===== src/rtl/tuner_phy_pkg.sv =====
// Shared types and helpers for the tuner PHY detect blocks.
// Holds the multi-channel detect FSM states and the clamped averaging shift.
package tuner_phy_pkg;

    typedef enum logic [1:0] {
        MC_DETECT_IDLE,
        MC_DETECT_WAIT,
        MC_DETECT_ACTIVE,
        MC_DETECT_DONE
    } tuner_phy_mc_detect_state_e;

    // Requested log2 sample count, limited to what the accumulators can hold
    function automatic int unsigned clamp_log2(
        input int unsigned req,
        input int unsigned max_l2
    );
        return (req > max_l2) ? max_l2 : req;
    endfunction

endpackage


===== src/rtl/tuner_pwr_acc_ch.sv =====
// One ring channel accumulator with clear, enable and shift-average output.
// The average reflects the value the accumulator takes at the next edge.
module tuner_pwr_acc_ch #(
    parameter int ADC_WIDTH    = 8,
    parameter int MAX_LOG2_AVG = 4,
    parameter int SW           = 3
) (
    input  logic                 i_clk,
    input  logic                 i_clr,
    input  logic                 i_en,
    input  logic [ADC_WIDTH-1:0] i_sample,
    input  logic [SW-1:0]        i_shift,
    output logic [ADC_WIDTH-1:0] o_avg
);

    localparam int AW = ADC_WIDTH + MAX_LOG2_AVG;

    logic [AW-1:0] acc_q, acc_d;

    // Next accumulator value: clear wins over accumulate
    always_comb begin
        acc_d = acc_q;
        if (i_clr) begin
            acc_d = '0;
        end else if (i_en) begin
            acc_d = acc_q + AW'(i_sample);
        end
    end

    // Accumulator register
    always_ff @(posedge i_clk) begin
        acc_q <= acc_d;
    end

    assign o_avg = ADC_WIDTH'(acc_d >> i_shift);

endmodule


===== src/rtl/tuner_pwr_detect_mc_phy.sv =====
// Multi-channel ring power detector: settle, average NUM_CH ADC streams, report.
// Optional TUNER_PWR_DETECT_PEAK_EN adds a peak-channel stage before DONE.
module tuner_pwr_detect_mc_phy
    import tuner_phy_pkg::*;
#(
    parameter int ADC_WIDTH    = 8,
    parameter int NUM_CH       = 4,
    parameter int WAIT_WIDTH   = 8,
    parameter int MAX_LOG2_AVG = 4
) (
    input  logic                               i_clk,
    input  logic                               i_rst,
    input  logic [NUM_CH*ADC_WIDTH-1:0]        i_dig_ring_pwr,
    input  logic                               i_read_val,
    output logic                               o_read_rdy,
    input  logic [WAIT_WIDTH-1:0]              i_read_wait,
    input  logic [$clog2(MAX_LOG2_AVG+1)-1:0]  i_read_log2_avg,
    input  logic [NUM_CH-1:0]                  i_read_ch_mask,
    input  logic                               i_abort,
    output logic                               o_detect_val,
    input  logic                               i_detect_rdy,
    output logic [NUM_CH*ADC_WIDTH-1:0]        o_detect_data,
    output logic [NUM_CH-1:0]                  o_detect_mask,
    output logic                               o_busy
`ifdef TUNER_PWR_DETECT_PEAK_EN
    ,
    output logic [$clog2(NUM_CH>1?NUM_CH:2)-1:0] o_peak_ch,
    output logic [ADC_WIDTH-1:0]               o_peak_pwr
`endif
);

    localparam int LW  = $clog2(MAX_LOG2_AVG + 1);
    localparam int CW  = MAX_LOG2_AVG + 1;
    localparam int DW  = NUM_CH * ADC_WIDTH;
    localparam int CHW = $clog2(NUM_CH > 1 ? NUM_CH : 2);

    tuner_phy_mc_detect_state_e state_q;

    logic [WAIT_WIDTH-1:0] wait_q, wcnt_q;
    logic [LW-1:0]         l2_q, l2_d;
    logic [NUM_CH-1:0]     mask_q, dmask_q;
    logic [CW-1:0]         scnt_q;
    logic                  rdy_q, val_q, busy_q;
    logic [DW-1:0]         data_q, avg_d;
    logic                  read_fire, detect_fire, clr;
    logic                  w_last, s_last, sampling;

    assign read_fire   = i_read_val & rdy_q;
    assign detect_fire = val_q & i_detect_rdy;
    assign clr         = i_rst | read_fire;
    assign l2_d        = LW'(clamp_log2(32'(i_read_log2_avg), MAX_LOG2_AVG));
    assign w_last      = wcnt_q == wait_q - WAIT_WIDTH'(1);
    assign s_last      = scnt_q == (CW'(1) << l2_q) - CW'(1);

`ifdef TUNER_PWR_DETECT_PEAK_EN
    logic            fin_q;
    logic [DW-1:0]   res_q;
    logic [CHW-1:0]  pk_ch_d, pk_ch_q;
    logic [ADC_WIDTH-1:0] pk_pwr_d, pk_pwr_q;
    logic            pk_found;

    assign sampling = (state_q == MC_DETECT_ACTIVE) & ~fin_q;

    // Argmax of the staged averages over masked channels, lowest index on ties
    always_comb begin
        pk_ch_d  = '0;
        pk_pwr_d = '0;
        pk_found = 1'b0;
        for (int k = 0; k < NUM_CH; k++) begin
            if (mask_q[k] &&
                (!pk_found || res_q[k*ADC_WIDTH +: ADC_WIDTH] > pk_pwr_d)) begin
                pk_found = 1'b1;
                pk_ch_d  = CHW'(k);
                pk_pwr_d = res_q[k*ADC_WIDTH +: ADC_WIDTH];
            end
        end
    end

    assign o_peak_ch  = pk_ch_q;
    assign o_peak_pwr = pk_pwr_q;
`else
    assign sampling = state_q == MC_DETECT_ACTIVE;
`endif

    for (genvar k = 0; k < NUM_CH; k++) begin : g_ch
        tuner_pwr_acc_ch #(
            .ADC_WIDTH    (ADC_WIDTH),
            .MAX_LOG2_AVG (MAX_LOG2_AVG),
            .SW           (LW)
        ) u_acc (
            .i_clk    (i_clk),
            .i_clr    (clr),
            .i_en     (sampling & mask_q[k]),
            .i_sample (i_dig_ring_pwr[k*ADC_WIDTH +: ADC_WIDTH]),
            .i_shift  (l2_q),
            .o_avg    (avg_d[k*ADC_WIDTH +: ADC_WIDTH])
        );
    end

    // Request/settle/average/report sequencer with registered handshake outputs
    always_ff @(posedge i_clk) begin
        if (i_rst) begin
            state_q <= MC_DETECT_IDLE;
            wait_q  <= '0;
            wcnt_q  <= '0;
            l2_q    <= '0;
            mask_q  <= '0;
            scnt_q  <= '0;
            rdy_q   <= 1'b1;
            val_q   <= 1'b0;
            busy_q  <= 1'b0;
            data_q  <= '0;
            dmask_q <= '0;
`ifdef TUNER_PWR_DETECT_PEAK_EN
            fin_q    <= 1'b0;
            res_q    <= '0;
            pk_ch_q  <= '0;
            pk_pwr_q <= '0;
`endif
        end else begin
            unique case (state_q)
                MC_DETECT_IDLE, MC_DETECT_DONE: begin
                    if (read_fire) begin
                        wait_q  <= i_read_wait;
                        l2_q    <= l2_d;
                        mask_q  <= i_read_ch_mask;
                        wcnt_q  <= '0;
                        scnt_q  <= '0;
                        rdy_q   <= 1'b0;
                        val_q   <= 1'b0;
                        busy_q  <= 1'b1;
                        data_q  <= '0;
                        dmask_q <= '0;
`ifdef TUNER_PWR_DETECT_PEAK_EN
                        pk_ch_q  <= '0;
                        pk_pwr_q <= '0;
`endif
                        state_q <= (i_read_wait != '0) ? MC_DETECT_WAIT
                                                       : MC_DETECT_ACTIVE;
                    end else if (detect_fire) begin
                        val_q   <= 1'b0;
                        data_q  <= '0;
                        dmask_q <= '0;
`ifdef TUNER_PWR_DETECT_PEAK_EN
                        pk_ch_q  <= '0;
                        pk_pwr_q <= '0;
`endif
                        state_q <= MC_DETECT_IDLE;
                    end
                end
                MC_DETECT_WAIT: begin
                    if (i_abort) begin
                        rdy_q   <= 1'b1;
                        busy_q  <= 1'b0;
                        state_q <= MC_DETECT_IDLE;
                    end else if (w_last) begin
                        state_q <= MC_DETECT_ACTIVE;
                    end else begin
                        wcnt_q <= wcnt_q + WAIT_WIDTH'(1);
                    end
                end
                MC_DETECT_ACTIVE: begin
                    if (i_abort) begin
                        rdy_q   <= 1'b1;
                        busy_q  <= 1'b0;
`ifdef TUNER_PWR_DETECT_PEAK_EN
                        fin_q   <= 1'b0;
`endif
                        state_q <= MC_DETECT_IDLE;
`ifdef TUNER_PWR_DETECT_PEAK_EN
                    end else if (fin_q) begin
                        fin_q    <= 1'b0;
                        data_q   <= res_q;
                        pk_ch_q  <= pk_ch_d;
                        pk_pwr_q <= pk_pwr_d;
                        dmask_q  <= mask_q;
                        val_q    <= 1'b1;
                        rdy_q    <= 1'b1;
                        busy_q   <= 1'b0;
                        state_q  <= MC_DETECT_DONE;
                    end else if (s_last) begin
                        fin_q <= 1'b1;
                        res_q <= avg_d;
`else
                    end else if (s_last) begin
                        data_q  <= avg_d;
                        dmask_q <= mask_q;
                        val_q   <= 1'b1;
                        rdy_q   <= 1'b1;
                        busy_q  <= 1'b0;
                        state_q <= MC_DETECT_DONE;
`endif
                    end else begin
                        scnt_q <= scnt_q + CW'(1);
                    end
                end
            endcase
        end
    end

    assign o_read_rdy    = rdy_q;
    assign o_detect_val  = val_q;
    assign o_detect_data = data_q;
    assign o_detect_mask = dmask_q;
    assign o_busy        = busy_q;

endmodule

===== config.mk =====
export PLATFORM = ihp-sg13g2
export DESIGN_NAME = tuner_pwr_detect_mc_phy
export DESIGN_NICKNAME = d
export VERILOG_FILES = /design/src/rtl/tuner_phy_pkg.sv /design/src/rtl/tuner_pwr_acc_ch.sv /design/src/rtl/tuner_pwr_detect_mc_phy.sv
export SDC_FILE = /design/constraint.sdc
export NUM_CORES = 1
export LEC_CHECK = 0
export BUFFER_PORTS_ARGS = -buffer_cell sg13g2_buf_2
export CAP_MARGIN = 40
export CORE_ASPECT_RATIO = 1.4
export CORE_MARGIN = 18
export CORE_UTILIZATION = 55
export DETAILED_ROUTE_END_ITERATION = 16
export PLACE_DENSITY = 0.79
export REMOVE_ABC_BUFFERS = 1
export SETUP_SLACK_MARGIN = 0.1
export SYNTH_ARGS = -nofsm -noshare
export SYNTH_HDL_FRONTEND = slang
export SYNTH_SLANG_ARGS = --single-unit

===== constraint.sdc =====
create_clock -name i_clk -period 1.9 [get_ports i_clk]
set_clock_uncertainty 0.1 [all_clocks]
set_input_delay 0.19 -clock i_clk [delete_from_list [all_inputs] [get_ports i_clk]]
set_output_delay 0.19 -clock i_clk [all_outputs]
set_load 0.05 [all_outputs]

==> results.txt <==
- Status: finished with violations
* Failing checks: max-fanout violations, negative setup slack
* Classification of the worst setup path: register to register
- Clock sink total: 117
- Clock tree synthesis inserted a total of 49 buffers.
- Starting utilization of the core area: a little under three fifths
- Number of cells after detailed placement: around 1.5k
* Post-route fraction of the period consumed by the critical path: 105%
- In the layout the commonest cells are buf_1, buf_2, nor2_1.
- Highest ir drop seen on vdd: approximately 13000 uV
- Cell type of the slowest stage on the worst timing path: dfrbpq_2
- Slowest cell delay on critical path: between 200 and 250 ps
- Final Total Pwr: 7.88 mW
- Per report_power, the combinational group accounts for 11.3% of the total.
- The hold violation count in the final report was 0.
- Synthesis produced a netlist whose cell count is 1206.
- The final route contains 10.5k vias.
- Timing would allow up to 504 MHz.
- The max-fanout violation count came to 1.
- Metal4 WL: 3.97 mm
- The wire-length estimate of the detail-placed layout is 30.0 mm.
* Mapped Area: ~0.016 sq mm
* Global placer's final weighted congestion: about 0.52
- Top FF cell, synth: dfrbpq_1
* RSZ-0062 raised after global routing: true
- Std-Cell Core Area: 0.0291 sq mm
- Type of the most critical hold path: input port to register
- The final layout contains routed wiring with a total length of about 41 mm.
- Of all nets on the critical path, the largest fanout is 5.
- The internal power of the cells totals 6.26 mW.
* Number of synthesized register bits: 117
* WP data arrival: about 2100 ps
* Via-to-Cell Ratio: 6.22
* Post-route DRC violation count: 0
- The clock network is responsible for 44.9% of the overall power.
- Counting I/O delays and the setup requirement, the final critical path takes 1990 ps.
* Global-route wire length before repair: between 60 and 70 mm
- The repair_antennas step left the layout with diodes totalling 0.
- H-Tree Depth: 5
* Sw power: about 1.6 mW
* Most common cell after layout, fill and taps aside: buf_1
* Critical path's top delay family: compound AO/OA/AOI/OAI gates
- The number of pins exceeding their max-slew limit in the final report came to 0.
- Buffer and inverter count on the worst path: 3
- In this run, flip-flops and latches consume 43.9% of the power.
* Setup violation total in the final timing report: 12
* Number of max-cap violations: 0
- Cells with a size suffix above 1 make up ~18% of the layout.
* Syn-to-layout area delta: 32.4%
- The tree is rooted in a buf_8.
* Startpoint Class: register
- Startpoint of the most critical register-to-register path: g_ch[1].u_acc.acc_q[1]
- Worst setup startpoint: g_ch[1].u_acc.acc_q[1]
- Relative slew margins: a little under nine tenths
- Worst Max-Slew Pin Slew: about 350 ps
* Maximum buffer depth of the clock tree: 3
* Count of fill cells added during filler insertion: 1354
- Row count: 53
- After detailed routing, the wire length on Metal2 is 21.9 mm.
- Total Die Area: between 0.04 and 0.05 sq mm
* Distinct cells, synth: 42
- Global routing used 12.1% of the available tracks.
- Input and output buffers added on the ports amount to 90.
* Source-to-sink clock delay at the later pin of the worst-skew pair: 360 ps
* DRC violation total after the first TritonRoute iteration: 924
* Worst Path Required: 2050 ps
- For this run, the share of the core covered by cells in the final layout is 74.6%.
* Count of TritonRoute iterations in the first routing pass: 5
* Height of the chip: 240 um
- Of the total power, the share spent switching nets is 20.5%.
- The detail route stage leaves a number of antenna-violating nets equal to 0.
* Congestion Overflow GR: 0
- Worst setup margin: -85.9 ps
* Wire length per cell: 24.2 um
- For this run, the number of Yosys warnings is 1.
- Metal3 routed WL: ~15 mm
- The most numerous cell type found on the critical path is buf_2.
- The worst setup path is captured at a register.
- The signal on the critical path passes through nand3_1, a221oi_1, buf_2, nor3_2, buf_2, buf_8, a21oi_2, mux2_1, xor2_1, a22oi_1, nor2_2, or4_1, a21o_1.
* Leakage power figure: 604 nW
* Post-route insts no fill: 1686
- For this design the ratio of total power to cell area is 362 mW/mm^2.
* Clk slew on worst S/H paths: 30 ps
* Final-stage net count: around 1.7k
- A synthesized cell averages about 14 sq um.
* Tapcell count: 0
- TritonCTS built the clock tree.
- Pin placement for this block handled 91 I/O pins.
- The number of antenna violations at the first check in global routing came to 0.
* Vias in the first global route: 9554
- The floorplan step set the die width to 182 um.
- The startpoint identified for the worst hold timing path is i_rst.
- Sequential cells were found to cover 34.9% of the synthesized design area.
* Pin count of the biggest net entering global routing: 17
[final cells by class]
type	count	area (sq um)	share of cell area (%)
Sequential cell	117	5760	26.5
Timing Repair Buffer	402	3470	15.9
Tie cell	117	849	3.91
Clock buffer	49	1500	6.92
Clock inverter	11	59.9	0.276
Inverter	43	241	1.11
Multi-Input combinational cell	947	9850	45.3
[metal layers]
layer	share of wire, %	track usage (%)	up-vias
Metal4	9.7	0.586	8
Metal3	37	15.4	629
Metal5	0.11	0	-
Metal1	-	-	5141
Metal2	53	34.8	4715
[synthesized netlist by cell type (6+ instances only)]
cell type	count	area, sq um
a21o_1	31	394
a21oi_1	99	898
a221oi_1	31	450
a22oi_1	43	466
and2_1	40	363
and3_1	10	127
and4_1	7	102
buf_1	67	486
buf_2	22	200
buf_8	7	165
dfrbpq_1	117	5730
inv_1	41	223
mux2_1	30	544
nand2_1	132	958
nand2b_1	23	209
nand3_1	42	381
nand3b_1	8	102
nand4_1	10	109
nor2_1	145	1050
nor2b_1	12	109
nor3_1	33	299
nor4_1	18	196
nor4_2	6	131
o21ai_1	98	889
or2_1	26	236
or3_1	10	127
or4_1	11	160
xnor2_1	38	552
xor2_1	27	392
[final timing paths]
kind	cells after the start	slack, ps	end
max	13	-90	o_detect_data[12]
min	3	50	o_busy
max reg2reg	13	-90	o_detect_data[12]
min reg2reg	2	200	o_detect_mask[1]
[power by group through the flow]
| stage | sequential, mW | combinational (mW) | clock (mW) |
|---|---|---|---|
| after floorplan | 3.49 | 0.428 | 0 |
| after global placement | 3.47 | 0.774 | 0 |
| after detailed placement | 3.48 | 0.792 | 0 |
| after CTS | 3.45 | 0.843 | 3.55 |
| after global routing | 3.46 | 0.960 | 3.69 |
| final | 3.45 | 0.886 | 3.53 |
[registers in the layout, summed over array words and instances, names as in the netlist, 2 cells and up]
name / cells
wait_q: 8
state_q: 2
wcnt_q: 8
scnt_q: 5
o_detect_mask: 4
mask_q: 4
l2_q: 3
g_ch.u_acc.acc_q: 48
o_detect_data: 32
[worst min-delay path: cells and delay by family]
kind | cells | cell delay [ps]
buf+inv | 2 | 230
simple gates | 1 | 60
[through the flow]
step	hold slack, ps	cell area [sq um]	setup TNS, ps	worst slack (ps)
6_report	49.9	21700	-433	-85.9
5_1_grt	23.9	21700	-3610	-223
4_1_cts	6.61	21300	-39.7	-26.4
3_5_place_dp	193	18900	-1310	-129
3_3_place_gp	191	18900	-408	-60.7
2_1_floorplan	143	16400	-13120	-473
[timing repair]
item,4_1_cts,5_1_grt
pin swaps,76,66
hold buffers,15,1
endpoints found under the setup margin,35,45
endpoints found under the hold margin,15,1
gates resized for setup,61,41
setup buffers,40,35
cloned,0,0
[cell families after synthesis]
group,Yosys count,share of synthesized area [%]
and+or+nand+nor,544,29.2
AOI/OAI and AO/OA,304,19.1
buffers and inverters,141,6.83
DFF,117,34.9
xor gates and xnor gates,65,5.75
muxes,34,4.14
other,1,0.0442
(Power assumes the default switching activity.)
